$ cat config.mk
export PLATFORM = ihp-sg13g2
export DESIGN_NAME = mem_page_reader
export DESIGN_NICKNAME = d
export VERILOG_FILES = /design/src/rtl/mem_page_reader.sv
export SDC_FILE = /design/constraint.sdc
export NUM_CORES = 1
export LEC_CHECK = 0
export ABC_AREA = 1
export BUFFER_PORTS_ARGS = -buffer_cell sg13g2_buf_1
export CORE_MARGIN = 35
export CORE_UTILIZATION = 58
export CTS_CLUSTER_SIZE = 5
export DETAILED_ROUTE_END_ITERATION = 12
export GPL_ROUTABILITY_DRIVEN = 0
export PLACE_DENSITY = 0.81
export SLEW_MARGIN = 20
export SYNTH_ARGS = -nofsm -noshare
export SYNTH_HDL_FRONTEND = slang
export SYNTH_SLANG_ARGS = --single-unit
$ cat constraint.sdc
create_clock -name clk -period 2.7 [get_ports clk]
set_clock_uncertainty 0.1 [all_clocks]
set_input_delay 0.27 -clock clk [delete_from_list [all_inputs] [get_ports clk]]
set_output_delay 0.27 -clock clk [all_outputs]
set_load 0.03 [all_outputs]
$ cat src/rtl/mem_page_reader.sv
// mem_page_reader: drains the page just closed by the producer through a
// fixed-latency read port and streams it out with valid/ready backpressure.
`ifndef MEM_SIZE
`define MEM_SIZE 5
`endif

module mem_page_reader #(
    parameter int MEM_WIDTH  = 16,
    parameter int ADD_SIZE   = `MEM_SIZE,
    parameter int RD_LAT     = 2,
    parameter int FIFO_DEPTH = 4
) (
    input  logic                 clk,
    input  logic                 reset,
    input  logic                 en_proc,
    input  logic [1:0]           start,
    output logic [1:0]           done,
    input  logic [5:0]           number_in,
    output logic [ADD_SIZE:0]    read_add,
    input  logic [MEM_WIDTH-1:0] data_in,
    output logic [MEM_WIDTH-1:0] out_data,
    output logic                 out_valid,
    output logic                 out_last,
    input  logic                 out_ready
);
    localparam int PAGE = 1 << ADD_SIZE;
    localparam int PW = (FIFO_DEPTH > 1) ? $clog2(FIFO_DEPTH) : 1;
    localparam int OW = $clog2(FIFO_DEPTH + 1);
    localparam logic [PW-1:0] PTR_MAX = PW'(FIFO_DEPTH - 1);

    typedef enum logic [1:0] {IDLE, READ, DRAIN, DONE} state_t;

    state_t state, state_n;

    logic              wr_page, rd_page, epoch, ovr_flag;
    logic [ADD_SIZE:0] cnt, idx, cnt_new;
    logic              acc, preempt, issue, is_last;
    logic              pop, push, credit_ok;
    int                inflight;

    logic              iss_v, iss_last, iss_ep;
    logic [RD_LAT-1:0] pv, pl, pe;

    logic [MEM_WIDTH-1:0]  f_data [FIFO_DEPTH];
    logic [FIFO_DEPTH-1:0] f_last;
    logic [PW-1:0]         wp, rp;
    logic [OW-1:0]         occ;

    logic unused_start;
    assign unused_start = start[1];

    function automatic logic [PW-1:0] nxt(input logic [PW-1:0] p);
        return (p == PTR_MAX) ? '0 : p + 1'b1;
    endfunction

    assign acc       = start[0] & en_proc;
    assign out_valid = (occ != '0);
    assign out_data  = f_data[rp];
    assign out_last  = out_valid & f_last[rp];
    assign pop       = out_valid & out_ready;
    assign done      = {ovr_flag, state == DONE};

    always_comb begin
        cnt_new = (ADD_SIZE+1)'(number_in);
        if (int'(number_in) > PAGE)
            cnt_new = (ADD_SIZE+1)'(PAGE);
    end

    // Only current-epoch reads will land in the FIFO, so only they hold credit.
    always_comb begin
        inflight = (iss_v && iss_ep == epoch) ? 1 : 0;
        for (int i = 0; i < RD_LAT; i++)
            if (pv[i] && pe[i] == epoch)
                inflight++;
        credit_ok = (inflight + int'(occ) - int'(pop)) < FIFO_DEPTH;
    end

    assign push = pv[RD_LAT-1] & (pe[RD_LAT-1] == epoch) & ~preempt;

    always_ff @(posedge clk or posedge reset) begin
        if (reset)
            state <= IDLE;
        else
            state <= state_n;
    end

    always_comb begin
        state_n = state;
        issue   = 1'b0;
        preempt = 1'b0;
        is_last = (idx == cnt - 1'b1);
        if (acc) begin
            preempt = (state == READ) || (state == DRAIN);
            if (cnt_new == '0)
                state_n = DONE;
            else if (cnt_new == (ADD_SIZE+1)'(1))
                state_n = DRAIN;
            else
                state_n = READ;
        end else begin
            unique case (state)
                IDLE: state_n = IDLE;
                READ: begin
                    if (en_proc && credit_ok) begin
                        issue = 1'b1;
                        if (is_last)
                            state_n = DRAIN;
                    end
                end
                DRAIN: if (pop && out_last) state_n = DONE;
                DONE:  state_n = IDLE;
                default: state_n = IDLE;
            endcase
        end
    end

    // Index 0 issues on the accepting edge itself so read_add is live at T+1.
    always_ff @(posedge clk or posedge reset) begin
        if (reset) begin
            wr_page  <= 1'b0;
            rd_page  <= 1'b0;
            epoch    <= 1'b0;
            ovr_flag <= 1'b0;
            cnt      <= '0;
            idx      <= '0;
            read_add <= '0;
            iss_v    <= 1'b0;
            iss_last <= 1'b0;
            iss_ep   <= 1'b0;
            pv       <= '0;
            pl       <= '0;
            pe       <= '0;
        end else begin
            iss_v <= 1'b0;
            if (acc) begin
                wr_page <= ~wr_page;
                rd_page <= wr_page;
                cnt     <= cnt_new;
                epoch   <= epoch ^ preempt;
                if (preempt)
                    ovr_flag <= 1'b1;
                if (cnt_new != '0) begin
                    read_add <= {wr_page, {ADD_SIZE{1'b0}}};
                    iss_v    <= 1'b1;
                    iss_last <= (cnt_new == (ADD_SIZE+1)'(1));
                    iss_ep   <= epoch ^ preempt;
                    idx      <= (ADD_SIZE+1)'(1);
                end
            end else if (issue) begin
                read_add <= {rd_page, idx[ADD_SIZE-1:0]};
                iss_v    <= 1'b1;
                iss_last <= is_last;
                iss_ep   <= epoch;
                idx      <= idx + 1'b1;
            end
            for (int i = RD_LAT - 1; i > 0; i--) begin
                pv[i] <= pv[i-1];
                pl[i] <= pl[i-1];
                pe[i] <= pe[i-1];
            end
            pv[0] <= iss_v;
            pl[0] <= iss_last;
            pe[0] <= iss_ep;
        end
    end

    always_ff @(posedge clk or posedge reset) begin
        if (reset) begin
            wp     <= '0;
            rp     <= '0;
            occ    <= '0;
            f_last <= '0;
            for (int i = 0; i < FIFO_DEPTH; i++)
                f_data[i] <= '0;
        end else if (preempt) begin
            wp  <= '0;
            rp  <= '0;
            occ <= '0;
        end else begin
            if (push) begin
                f_data[wp] <= data_in;
                f_last[wp] <= pl[RD_LAT-1];
                wp         <= nxt(wp);
            end
            if (pop)
                rp <= nxt(rp);
            occ <= occ + OW'(push) - OW'(pop);
        end
    end

endmodule
# ---- Yosys cells after proc, flatten, opt, wreduce, memory -nomap -nowiden
# Index checks and enable logic that the tools add are counted.
dict set report classes {
  n_addsub 10
  order_cmp 8
  eq_ne 14
  mux 48
  n_bitwise 10
  n_reduce_logical 20
}
# op count
set op_table {}
lappend op_table {{$bwmux W64} 1}
lappend op_table {{$mux W16} 3}
lappend op_table {{$mux W6} 7}
lappend op_table {{$add A32 B2 Y32 const B} 1}
lappend op_table {{$add A32 B4 Y32} 1}
lappend op_table {{$bmux W16 S2} 1}
lappend op_table {{$demux W16 S2} 1}
lappend op_table {{$lt A32 B4 Y1 const B} 1}
lappend op_table {{$mux W32} 1}
lappend op_table {{$sub A32 B2 Y32} 1}
lappend op_table {{$mux W2} 13}
lappend op_table {{$mux W1} 16}
lappend op_table {{$eq A2 B2 Y1 const B} 4}
lappend op_table {{$logic_and A1 B1 Y1} 7}
lappend op_table {{$add A6 B1 Y6 const B} 1}
lappend op_table {{$eq A6 B1 Y1 const B} 1}
lappend op_table {{$eq A6 B6 Y1} 1}
lappend op_table {{$ge A3 B3 Y1 const B} 2}
lappend op_table {{$gt A6 B6 Y1 const B} 1}
lappend op_table {{$logic_not A6 Y1} 1}
lappend op_table {{$lt A2 B3 Y1 const B} 2}
lappend op_table {{$ne A3 B2 Y1 const B} 2}
lappend op_table {{$not A2 Y3} 2}
lappend op_table {{$pmux W2 S3} 1}
lappend op_table {{other kinds (26)} 38}
dict set report word_totals {
  register_bits 108
  word_cells 132
}

# ---- Depth between registers and ports, before layout
# Gate-level depths: netlist of run 1.
dict set report logic_depth {
  depth_word 16
  mapped_depth 15
}

# ---- Least setup slack after synthesis of run 1
# OpenSTA, ideal clock, no wires.
dict set report synth_timing {
  path_type {register -> register}
  from {reg epoch}
  to {reg idx[5]}
  setup_ps 119
  arrival_time_ps 1157
  required_time_ps 2481
  path_slack_ps 1324
  stages_incl_launch_ff 14
  period_less_slack_ps 1376
  path_cell_list {dfrbpq_1 -> inv_8 -> nand2_2 -> nand3_1 -> inv_2 -> nand3_1 -> nand2_1 -> nand2_2 -> a21oi_2 -> nand3_1 -> buf_8 -> buf_8 -> nand3_1 -> nand2_1}
}
dict set report synth_between {
  elab_chain_cells 16
  word_cells_on_any_way 20
}
# element line_no
set synth_rtl {}
lappend synth_rtl {{start: declaration} 35} ;# logic wr_page, rd_page, epoch, ovr_flag;
lappend synth_rtl {{start signal: assignment} 139} ;# epoch <= epoch ^ preempt;
lappend synth_rtl {{$eq A1 B1 Y1} 71} ;# inflight = (iss_v && iss_ep == epoch) ? 1 : 0;
lappend synth_rtl {{$logic_and A1 B1 Y1} 71}
lappend synth_rtl {{$mux W1} 71}
lappend synth_rtl {{$add A1 B1 Y2} 74} ;# inflight++;
lappend synth_rtl {{$mux W2} 73} ;# if (pv[i] && pe[i] == epoch)
lappend synth_rtl {{$add A32 B2 Y32} 74}
lappend synth_rtl {{$mux W32 *} 73}
lappend synth_rtl {{$add A32 B4 Y32 *} 75} ;# credit_ok = (inflight + int'(occ) - int'(pop)) < FIFO_DEPTH;
lappend synth_rtl {{$sub A32 B2 Y32 *} 75}
lappend synth_rtl {{$lt A32 B4 Y1 *} 75}
lappend synth_rtl {{$logic_and A1 B1 Y1 *} 104} ;# if (en_proc && credit_ok) begin
lappend synth_rtl {{$mux W1 *} 104}
lappend synth_rtl {{$mux W1 *} 101} ;# unique case (state)
lappend synth_rtl {{$mux W1 *} 92} ;# if (acc) begin
lappend synth_rtl {{$reduce_bool A2 Y1 (no line) *} -}
lappend synth_rtl {{$reduce_and A2 Y1 (no line) *} -}
lappend synth_rtl {{end signal: assignment} 147} ;# idx <= (ADD_SIZE+1)'(1);
lappend synth_rtl {{end signal: assignment} 154} ;# idx <= idx + 1'b1;
lappend synth_rtl {{end: declaration} 36} ;# logic [ADD_SIZE:0] cnt, idx, cnt_new;
# Every way passes the cells marked *; elsewhere a longest branch is shown, timed or not.
# A chain may end at the register's enable or synchronous reset.

# ---- Final worst setup path of run 1
dict set report layout_timing {
  from {reg rp[0]}
  to {out out_data[6]}
}
dict set report layout_between {
  elab_chain_cells 4
}
# element line_no
set layout_rtl {}
lappend layout_rtl {{start: declaration} 46} ;# logic [PW-1:0] wp, rp;
lappend layout_rtl {{start signal: assignment} 186} ;# rp <= nxt(rp);
lappend layout_rtl {{$not A2 Y3 (implied by the code)} 58} ;# assign out_data = f_data[rp];
lappend layout_rtl {{$bmux W16 S2} 58}
lappend layout_rtl {{$mux W16 (implied by the code) (2 in a row)} 58}
lappend layout_rtl {{end: declaration} 21} ;# output logic [MEM_WIDTH-1:0] out_data,
# Every way passes these cells. The select of a mux whose other input is x is not followed.

==> results of run 1 <==
==> layout make-up <==
cell class	instances	area share
inverter	50	0.02828
clock inverter	4	0.002134
clock buffer	17	0.03841
multi-input combinational	397	0.3356
timing repair buffer	107	0.07700
sequential	108	0.5186
==> through the flow <==
step	total power (W)	setup slack (ns)	hold WS (ns)	utilization	instances
2_1_floorplan	0.004366	0.2669	0.08358	-	590
3_3_place_gp	0.004743	0.9266	0.08421	0.6375	661
3_5_place_dp	0.004835	0.8334	0.09038	0.6375	661
4_1_cts	0.005657	0.7097	0.003464	0.6656	683
5_1_grt	0.005931	0.5682	0.002579	0.6656	683
6_report	0.005623	0.7340	0.02242	0.6656	683
==> sequential cells by signal, summed over array words and instances, names as in the netlist <==
register and flops:
rp 2, occ 3, pv 2, cnt 6, iss_last 1, f_last 4
wp 2, idx 6, wr_page 1, read_add 6, ovr_flag 1, rd_page 1
iss_v 1, epoch 1, f_data 64, pe 2, pl 2, state 2
iss_ep 1
==> synth_stat cells, types with 4 or more instances <==
master,instances
nand2b_1,5
buf_2,15
nand3_1,31
dfrbpq_1,108
nor2_1,20
o21ai_1,79
a21oi_1,44
a22oi_1,17
nand2_1,164
inv_1,47
xnor2_1,13
nor3_1,4
nor2b_1,4
buf_1,16
==> power breakdown <==
group          internal (W)  switching (W)
sequential          0.00301       0.000249
combinational      0.000524        0.00102
clock              0.000452       0.000369
total               0.00398        0.00164
==> critical path: stages (launching register included) <==
cell,delay [ns]
dfrbpq_1,0.24
buf_1,0.14
buf_1,0.17
buf_1,0.15
buf_1,0.17
a21oi_1,0.10
a22oi_1,0.10
buf_1,0.18
==> logic make-up after synthesis <==
family | Yosys count | synth area share
AOI/OAI and AO/OA | 141 | 0.1408
xor gates and xnor gates | 15 | 0.02331
buffers and inverters | 85 | 0.06702
DFF | 108 | 0.5665
muxes | 2 | 0.003885
and+or+nand+nor | 239 | 0.1985
==> layer usage <==
| layer | part of all wire | vias to the layer above | global-route usage | wire length [microns] |
|---|---|---|---|---|
| Metal5 | 0 | - | 0 | 0 |
| Metal4 | 0.024 | 0 | 0 | 394 |
| Metal3 | 0.43 | 73 | 0.08878 | 7059 |
| Metal2 | 0.55 | 1903 | 0.1484 | 9125 |
| Metal1 | - | 2191 | - | - |
==> worst max path at each step <==
stage | end | from | slack, ns
after floorplan | cnt[0]$_DFFE_PP0P_ | reset | 0.27
after detailed placement | iss_ep$_DFFE_PP0P_ | epoch$_DFFE_PP0P_ | 0.83
final | out_data[6] | rp[0]$_DFFE_PP0P_ | 0.73
after global placement | read_add[0]$_DFFE_PP0P_ | epoch$_DFFE_PP0P_ | 0.93
after global routing | out_last | rp[1]$_DFFE_PP0P_ | 0.57
after CTS | out_last | rp[1]$_DFFE_PP0P_ | 0.71
==> results.json, run 1 <==
{
  "result_of_the_run": "finished, violations left",
  "failed_checks": "fanout limit",
  "multiInputGateArea_sq_mm": 0.003424,
  "start_kind": "register",
  "worst_hold_path.num_cells": 3,
  "layout_min_cycle_time_ns": 1.966,
  "critPathArrivalTime_ns": 1.60,
  "slew_viol_final": 0,
  "min_delay_endpoint": "cnt[3]$_DFFE_PP0P_",
  "tightestPinTransition_ns": 0.3341,
  "router_iterations_before_antenna_repair": 4,
  "timing.final.hold_violations": 0,
  "numCtsBuffers": 17,
  "detailedPlacementHpwl_microns": 13040,
  "detailed_route_wire_length_microns": 16580,
  "final_nets": 709,
  "synthesis.area_per_instance_sq_um": 15.83,
  "regToRegSetupSlack_ns": 0.82,
  "fmaxAchievable_mhz": 508.7,
  "grt-ovfl-total": 0,
  "effective_utilization_at_floorplan": 0.6094,
  "cellPowerDensity_mw_per_mm2": 551.1,
  "chipWidth_microns": 196.9,
  "wl_per_cell_microns": 24.27,
  "boundaryPins": 54,
  "critical_path_peak_fanout": 8,
  "ant_nets": 0,
  "drv.max_cap_violation_count": 0,
  "worst-endpoint-required_ns": 2.33,
  "wire_length_of_the_first_global_routing_pass_microns": 26730,
  "netlist-cell-type-count": 27,
  "cellLeakagePower_nw": 372.8,
  "dpl_cell_area_sq_mm": 0.009772,
  "ys_top_cells_by_area": "dfrbpq_1 57%, nand2_1 13%, o21ai_1 7.7%, a21oi_1 4.3%, nand3_1 3.0%",
  "finalSetupViolCount": 0,
  "ir_drop_mv": 6.391,
  "most_common_cell_after_layout_fill_and_taps_aside": "nand2_1",
  "first_iter_violations": 236,
  "timing.rr.start": "epoch$_DFFE_PP0P_",
  "synth_warnings": 1,
  "well_tap_count": 0,
  "setup-tns-final_ns": 0,
  "cts_sinks": 108,
  "fanout_violations": 1,
  "cells_resized_by_post_cts_repair": 0,
  "holdCritStartpoint": "number_in[3]",
  "num_rows": 32,
  "latest_clock_arrival_within_the_worst_skew_pair_ns": 0.34,
  "antenna-diode-count": 0,
  "final_layout_size_suffix_gt1_frac": 0.03953,
  "growth_of_design_area_from_synthesis_to_finish_pct": 9.227,
  "postCtsSetupBuffers": 0,
  "synth.yosys.seq_area_share": 0.5665,
  "routed_via_density": 6.101,
  "cts_hold_bufs": 1,
  "regArea_sq_mm": 0.005291,
  "clock_tree.htree_level_count": 4,
  "core_area_sq_mm": 0.01533,
  "vias": 4167,
  "highest_count_cells_in_the_layout_ignoring_fill_and_taps": "164 x nand2_1, 108 x dfrbpq_1, 106 x buf_1, 79 x o21ai_1, 51 x inv_1",
  "crit_path_end_kind": "output port",
  "cts_max_path_buffers": 2,
  "drcViolationCount": 0,
  "r2r-end": "iss_ep$_DFFE_PP0P_",
  "unrepaired_setup_endpoints_after_global_routing": "false",
  "relSlewSlack": 0.8668,
  "fp.dieH_microns": 196.9,
  "vias_in_the_first_global_route": 4268,
  "syn_area_sq_mm": 0.009341,
  "cts_root_buffer": "buf_4",
  "synthDominantCellAreaShare": 0.5665,
  "synthesis.nets": 618,
  "grt_max_degree": 17,
  "clkSlewWorstSetupHoldPaths_ns": 0.04,
  "syn-instance-count": 590,
  "cts_tree": "built",
  "filler_cell_count": 756,
  "antenna_found_initial": 0,
  "final_design_area_no_fill_sq_mm": 0.01020,
  "hold_class": "input pin to register",
  "grt_use_total": 0.05778,
  "port_buffers": 52,
  "final_min_period_over_clock_period": 0.7281,
  "synth-seq-cells": 108,
  "r2r_cells": 13,
  "timing.setup.critical_path_class": "register to output port",
  "synthDominantAreaCellType": "dfrbpq_1",
  "synthFlopType": "dfrbpq_1",
  "fp.dieArea_sq_mm": 0.03877
}
Note: power is estimated with default switching activity, not from simulation.
==> inputs of run 2 (changes only) <==
- ABC_AREA: 1 -> 0
- clock period: 2.7 -> 1.9 ns (I/O delays scaled with it)
==> run 2 against run 1 <==
The run still ends with fanout limit unresolved. Sequential share of layout area fell by 1.8 points. Sequential power rose by 44%. Worst hold slack is essentially flat. Critical path type is now register to register. Cell count shrank 23%. First-iteration DRC count down 40%. Global-route usage shrank 0.35 points. Total power rose by 44%.
==> results.json, run 2 <==
{
  "ys_top_cells_by_area": "dfrbpq_1 57%, mux2_1 15%, mux4_1 7.0%, nand2_1 2.4%, o21ai_1 1.9%",
  "cts_hold_bufs": 22,
  "crit_path_end_kind": "register",
  "worst-endpoint-required_ns": 2.02,
  "drcViolationCount": 0,
  "well_tap_count": 0,
  "cts_max_path_buffers": 2,
  "boundaryPins": 54,
  "final_layout_size_suffix_gt1_frac": 0.04348,
  "timing.setup.critical_path_class": "register to register",
  "postCtsSetupBuffers": 0,
  "failed_checks": "fanout limit",
  "combPwrFrac": 0.281,
  "routed_via_density": 6.388,
  "fin_total_pwr_w": 0.008123,
  "clock_power_share": 0.142,
  "vias": 3379,
  "clock_tree.htree_level_count": 4,
  "crit_buf_inv": 0,
  "ir_drop_mv": 13.20,
  "final_min_period_over_clock_period": 0.9387,
  "path_cells": "xnor2_1 > and4_1 > a21oi_1 > a221oi_1 > nor3_2 > or2_1 > mux2_1",
  "fp.dieH_microns": 196.7,
  "critical_path_peak_fanout": 6,
  "highest_count_cells_in_the_layout_ignoring_fill_and_taps": "108 x dfrbpq_1, 95 x buf_1, 77 x mux2_1, 31 x nand2_1, 22 x dlygate4sd3_1",
  "synthesis.area_per_instance_sq_um": 22.50,
  "ant_nets": 0,
  "layout_min_cycle_time_ns": 1.783,
  "cts_sinks": 108,
  "timing.final.hold_violations": 0,
  "wire_length_of_the_first_global_routing_pass_microns": 24600,
  "port_buffers": 52,
  "cts_root_buffer": "buf_4",
  "fanout_violations": 1,
  "registers.top_by_ff_count": "f_data",
  "grt_max_degree": 17,
  "setup-tns-final_ns": 0,
  "multiInputGateArea_sq_mm": 0.003707,
  "cellLeakagePower_nw": 376.1,
  "detailed_route_wire_length_microns": 15520,
  "critical_path.slowest_cell": "a221oi_1",
  "most_common_cell_after_layout_fill_and_taps_aside": "dfrbpq_1",
  "cells_resized_by_post_cts_repair": 0,
  "filler_cell_count": 622,
  "slew_viol_final": 0,
  "metal3_wirelength_microns": 6638,
  "syn_area_sq_mm": 0.009315,
  "wl_per_cell_microns": 29.34,
  "metal2Wirelength_microns": 8769,
  "synth-seq-cells": 108,
  "synthesis.nets": 442,
  "max_stage_delay_ns": 0.29,
  "synthDominantCellAreaShare": 0.5680,
  "hold_class": "input pin to register",
  "clkSlewWorstSetupHoldPaths_ns": 0.04,
  "drv.max_cap_violation_count": 0,
  "vias_in_the_first_global_route": 3733,
  "fmaxAchievable_mhz": 560.7,
  "number_of_flip_flops_under_the_largest_register_name": 64,
  "synthFlopType": "dfrbpq_1",
  "intPower_w": 0.006144,
  "power_frac_seq": 0.577,
  "synth_most_common_cell": "dfrbpq_1",
  "numCtsBuffers": 17,
  "antenna-diode-count": 0,
  "synth.cells.most_frequent": "108 x dfrbpq_1, 77 x mux2_1, 31 x nand2_1",
  "router_iterations_before_antenna_repair": 4,
  "relSlewSlack": 0.8619,
  "crit_family": "simple AND/OR/NAND/NOR gates",
  "effective_utilization_at_floorplan": 0.6100,
  "netSwitchingFraction": 0.2436,
  "p_switching_w": 0.001979,
  "critPathArrivalTime_ns": 1.91,
  "netlist-cell-type-count": 30,
  "num_rows": 32,
  "chipWidth_microns": 196.7,
  "cellPowerDensity_mw_per_mm2": 768.2,
  "grt_use_total": 0.05431,
  "fp.dieArea_sq_mm": 0.03870,
  "detailedPlacementHpwl_microns": 11990,
  "tightestPinTransition_ns": 0.3462,
  "wl_metal4_microns": 112,
  "unrepaired_setup_endpoints_after_global_routing": "false",
  "synth_warnings": 1,
  "first_iter_violations": 141,
  "regArea_sq_mm": 0.005291,
  "grt-ovfl-total": 0,
  "synth.yosys.seq_area_share": 0.5680,
  "finalSetupViolCount": 0,
  "result_of_the_run": "finished, violations left",
  "start_kind": "register",
  "antenna_found_initial": 0,
  "latest_clock_arrival_within_the_worst_skew_pair_ns": 0.34,
  "synthDominantAreaCellType": "dfrbpq_1",
  "growth_of_design_area_from_synthesis_to_finish_pct": 13.52,
  "cts_tree": "built",
  "syn-instance-count": 414,
  "core_area_sq_mm": 0.01527,
  "final_nets": 555
}
-- run 2: changes by cell type after synthesis, sizes merged, moves of 9 or more --
cell	change
a22oi	-9
inv	-36
a21oi	-35
o21ai	-60
or2	+10
mux2	+75
nand3	-23
nand2	-136
mux4	+17
-- run 2: routing by layer --
metal   up-vias  part of all wire  track usage
Metal4        0            0.0072            0
Metal2     1533              0.56       0.1387
Metal5        -                 0            0
Metal3       38              0.43      0.08401
Metal1     1808                 -            -
-- run 2: power by group through the flow --
stage          Combinational (W)  Clock [W]  Sequential [W]
6_report                 0.00228    0.00115         0.00469
5_1_grt                  0.00248    0.00124         0.00476
4_1_cts                  0.00232    0.00117         0.00469
3_5_place_dp             0.00228          0         0.00472
3_3_place_gp             0.00223          0         0.00469
2_1_floorplan            0.00184          0         0.00457
-- run 2: worst paths after layout --
kind	startpoint	end	slack (ns)	cells past startpoint
max	epoch$_DFFE_PP0P_	iss_ep$_DFFE_PP0P_	0.12	7
min	number_in[5]	cnt[5]$_DFFE_PP0P_	0.02	2
max reg2reg	epoch$_DFFE_PP0P_	iss_ep$_DFFE_PP0P_	0.12	7
min reg2reg	pl[0]$_DFF_PP0_	pl[1]$_DFF_PP0_	0.10	0
max in group asynchronous	reset	read_add[3]$_DFFE_PP0P_	0.83	5
min in group asynchronous	reset	f_data[6]$_DFFE_PP0P_	0.36	3
-- run 2: cells by family after synthesis --
group	Yosys count	synth area share
AO/OA/AOI/OAI	44	0.04827
XOR/XNOR	14	0.02182
buffers and inverters	41	0.03409
flip-flops	108	0.5680
multiplexers	94	0.2195
AND/OR/NAND/NOR	113	0.1083
-- run 2: worst register-to-register path, stage delays in order (launching register included) --
cell,delay [ns]
dfrbpq_1,0.25
xnor2_1,0.25
and4_1,0.23
a21oi_1,0.07
a221oi_1,0.29
nor3_2,0.13
or2_1,0.20
mux2_1,0.15
-- run 2: cell type report --
| class | instances | share of cell area |
|---|---|---|
| clock inverters | 4 | 0.002059 |
| multi-input cells | 265 | 0.3505 |
| flip-flops and latches | 108 | 0.5003 |
| inverters | 14 | 0.007378 |
| clock buffers | 17 | 0.03706 |
| repair buffers | 121 | 0.1026 |
-- run 2: metrics by stage --
step / utilization / hold WS [ns] / setup WS, ns / area [sq um] / cells
after CTS: 0.6925 / 0.008166 / 0.1256 / 10570 / 529
after global routing: 0.6925 / 0.006610 / 0.02356 / 10570 / 529
after detailed placement: 0.6419 / 0.08449 / 0.1316 / 9801 / 486
final: 0.6925 / 0.02238 / 0.1166 / 10570 / 529
after floorplan: - / 0.08358 / 0.2885 / 9317 / 414
after global placement: 0.6419 / 0.08519 / 0.1843 / 9801 / 486
==> inputs of run 3 (changes only) <==
- CORE_UTILIZATION: 58 -> 60
- CTS_BUF_LIST: unset -> sg13g2_buf_4 sg13g2_buf_8
- PLACE_DENSITY: 0.81 -> 0.84
==> run 3 against run 2 <==
The run still ends with fanout limit unresolved. Routed wire length grew 1.7%. Largest cell class unchanged. Final area increased by 1.0%. Critical endpoint unchanged. Critical path type unchanged. Clock power barely moved. Combinational power rose by 5%. Sequential cell count unchanged. Worst hold slack better by 0.050 ns. Sequential share of layout area is 0.52 points lower.
==> results.json, run 3 (synthesis gave the netlist of run 2 again) <==
{
  "final_min_period_over_clock_period": 0.9260,
  "critical_path_peak_fanout": 7,
  "final_design_area_no_fill_sq_mm": 0.01069,
  "timing.final.hold_violations": 0,
  "wire_length_of_the_first_global_routing_pass_microns": 25220,
  "result_of_the_run": "finished, violations left",
  "registers.top_by_ff_count": "f_data",
  "dpl_cell_area_sq_mm": 0.009821,
  "timing.setup.critical_path_class": "register to register",
  "grt_max_degree": 17,
  "final_nets": 566,
  "ir_drop_mv": 10.54,
  "stdcell_count": 540,
  "hold_class": "input pin to register",
  "cts_max_path_buffers": 2,
  "crit_path_end_kind": "register",
  "path_cells": "xnor2_1 > and2_1 > nand3b_1 > a221oi_1 > nor3_2 > or2_2 > mux2_1",
  "routed_via_density": 6.541,
  "numPlacedInstances": 487,
  "fmaxAchievable_mhz": 568.4,
  "setup-tns-final_ns": 0,
  "critPathArrivalTime_ns": 1.88,
  "r2r-end": "iss_ep$_DFFE_PP0P_",
  "worst-endpoint-required_ns": 2.02,
  "fp.dieArea_sq_mm": 0.03787,
  "core_area_sq_mm": 0.01504,
  "detailedPlacementHpwl_microns": 11970,
  "worst_hold_path.num_cells": 4,
  "regToRegSetupSlack_ns": 0.14,
  "timing.rr.start": "epoch$_DFFE_PP0P_",
  "wl_per_cell_microns": 29.24,
  "vias": 3532,
  "router_iterations_before_antenna_repair": 4,
  "first_iter_violations": 154,
  "num_rows": 32,
  "holdCritStartpoint": "out_ready",
  "numCtsBuffers": 17,
  "max_stage_delay_ns": 0.26,
  "finalSetupViolCount": 0,
  "layout_min_cycle_time_ns": 1.759,
  "r2r_cells": 7,
  "highest_count_cells_in_the_layout_ignoring_fill_and_taps": "108 x dfrbpq_1, 99 x buf_1, 77 x mux2_1, 30 x nand2_1, 23 x dlygate4sd3_1",
  "cellPowerDensity_mw_per_mm2": 770.2,
  "cts_tree": "built",
  "cts_sinks": 108,
  "metal3_wirelength_microns": 6574,
  "grt-ovfl-total": 0,
  "latest_clock_arrival_within_the_worst_skew_pair_ns": 0.34,
  "most_common_cell_after_layout_fill_and_taps_aside": "dfrbpq_1",
  "antenna_found_initial": 0,
  "final_layout_size_suffix_gt1_frac": 0.05741,
  "relSlewSlack": 0.8526,
  "post-route-worst-setup-slack_ns": 0.1406,
  "drcViolationCount": 0,
  "detailed_route_wire_length_microns": 15790,
  "fp.dieH_microns": 194.6,
  "growth_of_design_area_from_synthesis_to_finish_pct": 14.71,
  "clock_tree.htree_level_count": 4,
  "cts_root_buffer": "buf_4",
  "chipWidth_microns": 194.6,
  "clkSlewWorstSetupHoldPaths_ns": 0.04,
  "number_of_flip_flops_under_the_largest_register_name": 64,
  "start_kind": "register",
  "unrepaired_setup_endpoints_after_global_routing": "false",
  "cellLeakagePower_nw": 352.6,
  "antenna-diode-count": 0,
  "ant_nets": 0,
  "preCtsSetupSlack_ns": 0.1021,
  "grt_use_total": 0.05588,
  "slew_viol_final": 0,
  "worst_hold_slack_ns": 0.07258,
  "metal2Wirelength_microns": 8811,
  "port_buffers": 52,
  "drv.max_cap_violation_count": 0,
  "vias_in_the_first_global_route": 3728,
  "min_delay_endpoint": "rp[1]$_DFFE_PP0P_",
  "failed_checks": "fanout limit",
  "effective_utilization_at_floorplan": 0.6194,
  "tightestPinTransition_ns": 0.3695,
  "critical_path.slowest_cell": "dfrbpq_1",
  "well_tap_count": 0,
  "wl_metal4_microns": 403,
  "fanout_violations": 1,
  "boundaryPins": 54
}
[run 3: repair_timing]
action,in CTS,in global routing
setup buffers,0,9
gates resized for setup,0,3
hold endpoints to repair,72,0
hold buffers,23,0
setup endpoints to repair,0,8
[run 3: worst max-delay path, delay by kind of cell (launching register included)]
| kind | cells | cell delay [ns] |
|---|---|---|
| AO/OA/AOI/OAI | 1 | 0.26 |
| flip-flops | 1 | 0.26 |
| multiplexers | 1 | 0.15 |
| XOR/XNOR | 1 | 0.22 |
| AND/OR/NAND/NOR | 4 | 0.66 |
[run 3: metrics by stage]
stage	power, W	utilization
6_report	0.008229	0.7105
5_1_grt	0.008574	0.7105
4_1_cts	0.008198	0.7056
3_5_place_dp	0.007004	0.6531
3_3_place_gp	0.006897	0.6531
2_1_floorplan	0.006413	-
[run 3: area by class of cell]
class / instances / area (sq um)
Inverter: 14 / 78.02
Timing Repair Buffer: 132 / 1190
Fill cell: 619 / 4353
Sequential cell: 108 / 5291
Clock buffer: 17 / 391.9
Multi-Input combinational cell: 265 / 3712
Clock inverter: 4 / 21.77
[run 3: routing by layer]
layer | vias to the layer above | global-route usage | part of all wire
Metal4 | 0 | 0 | 0.026
Metal5 | - | 0 | 0
Metal1 | 1825 | - | -
Metal2 | 1620 | 0.1446 | 0.56
Metal3 | 87 | 0.08515 | 0.42
[run 3: worst max-delay path by stage]
stage,start,end,slack (ns),depth (start not counted)
after floorplan,epoch$_DFFE_PP0P_,iss_ep$_DFFE_PP0P_,0.29,10
after global placement,epoch$_DFFE_PP0P_,iss_ep$_DFFE_PP0P_,0.19,7
after detailed placement,epoch$_DFFE_PP0P_,iss_ep$_DFFE_PP0P_,0.10,7
after CTS,epoch$_DFFE_PP0P_,iss_ep$_DFFE_PP0P_,0.09,7
after global routing,epoch$_DFFE_PP0P_,iss_ep$_DFFE_PP0P_,0.01,8
final,epoch$_DFFE_PP0P_,iss_ep$_DFFE_PP0P_,0.14,7
[run 3: report_power, final]
group / switching, W / total, W / internal (W)
Sequential: 0.000380 / 0.00468 / 0.00430
Combinational: 0.00113 / 0.00239 / 0.00126
Clock: 0.000517 / 0.00116 / 0.000642
Total: 0.00203 / 0.00823 / 0.00620
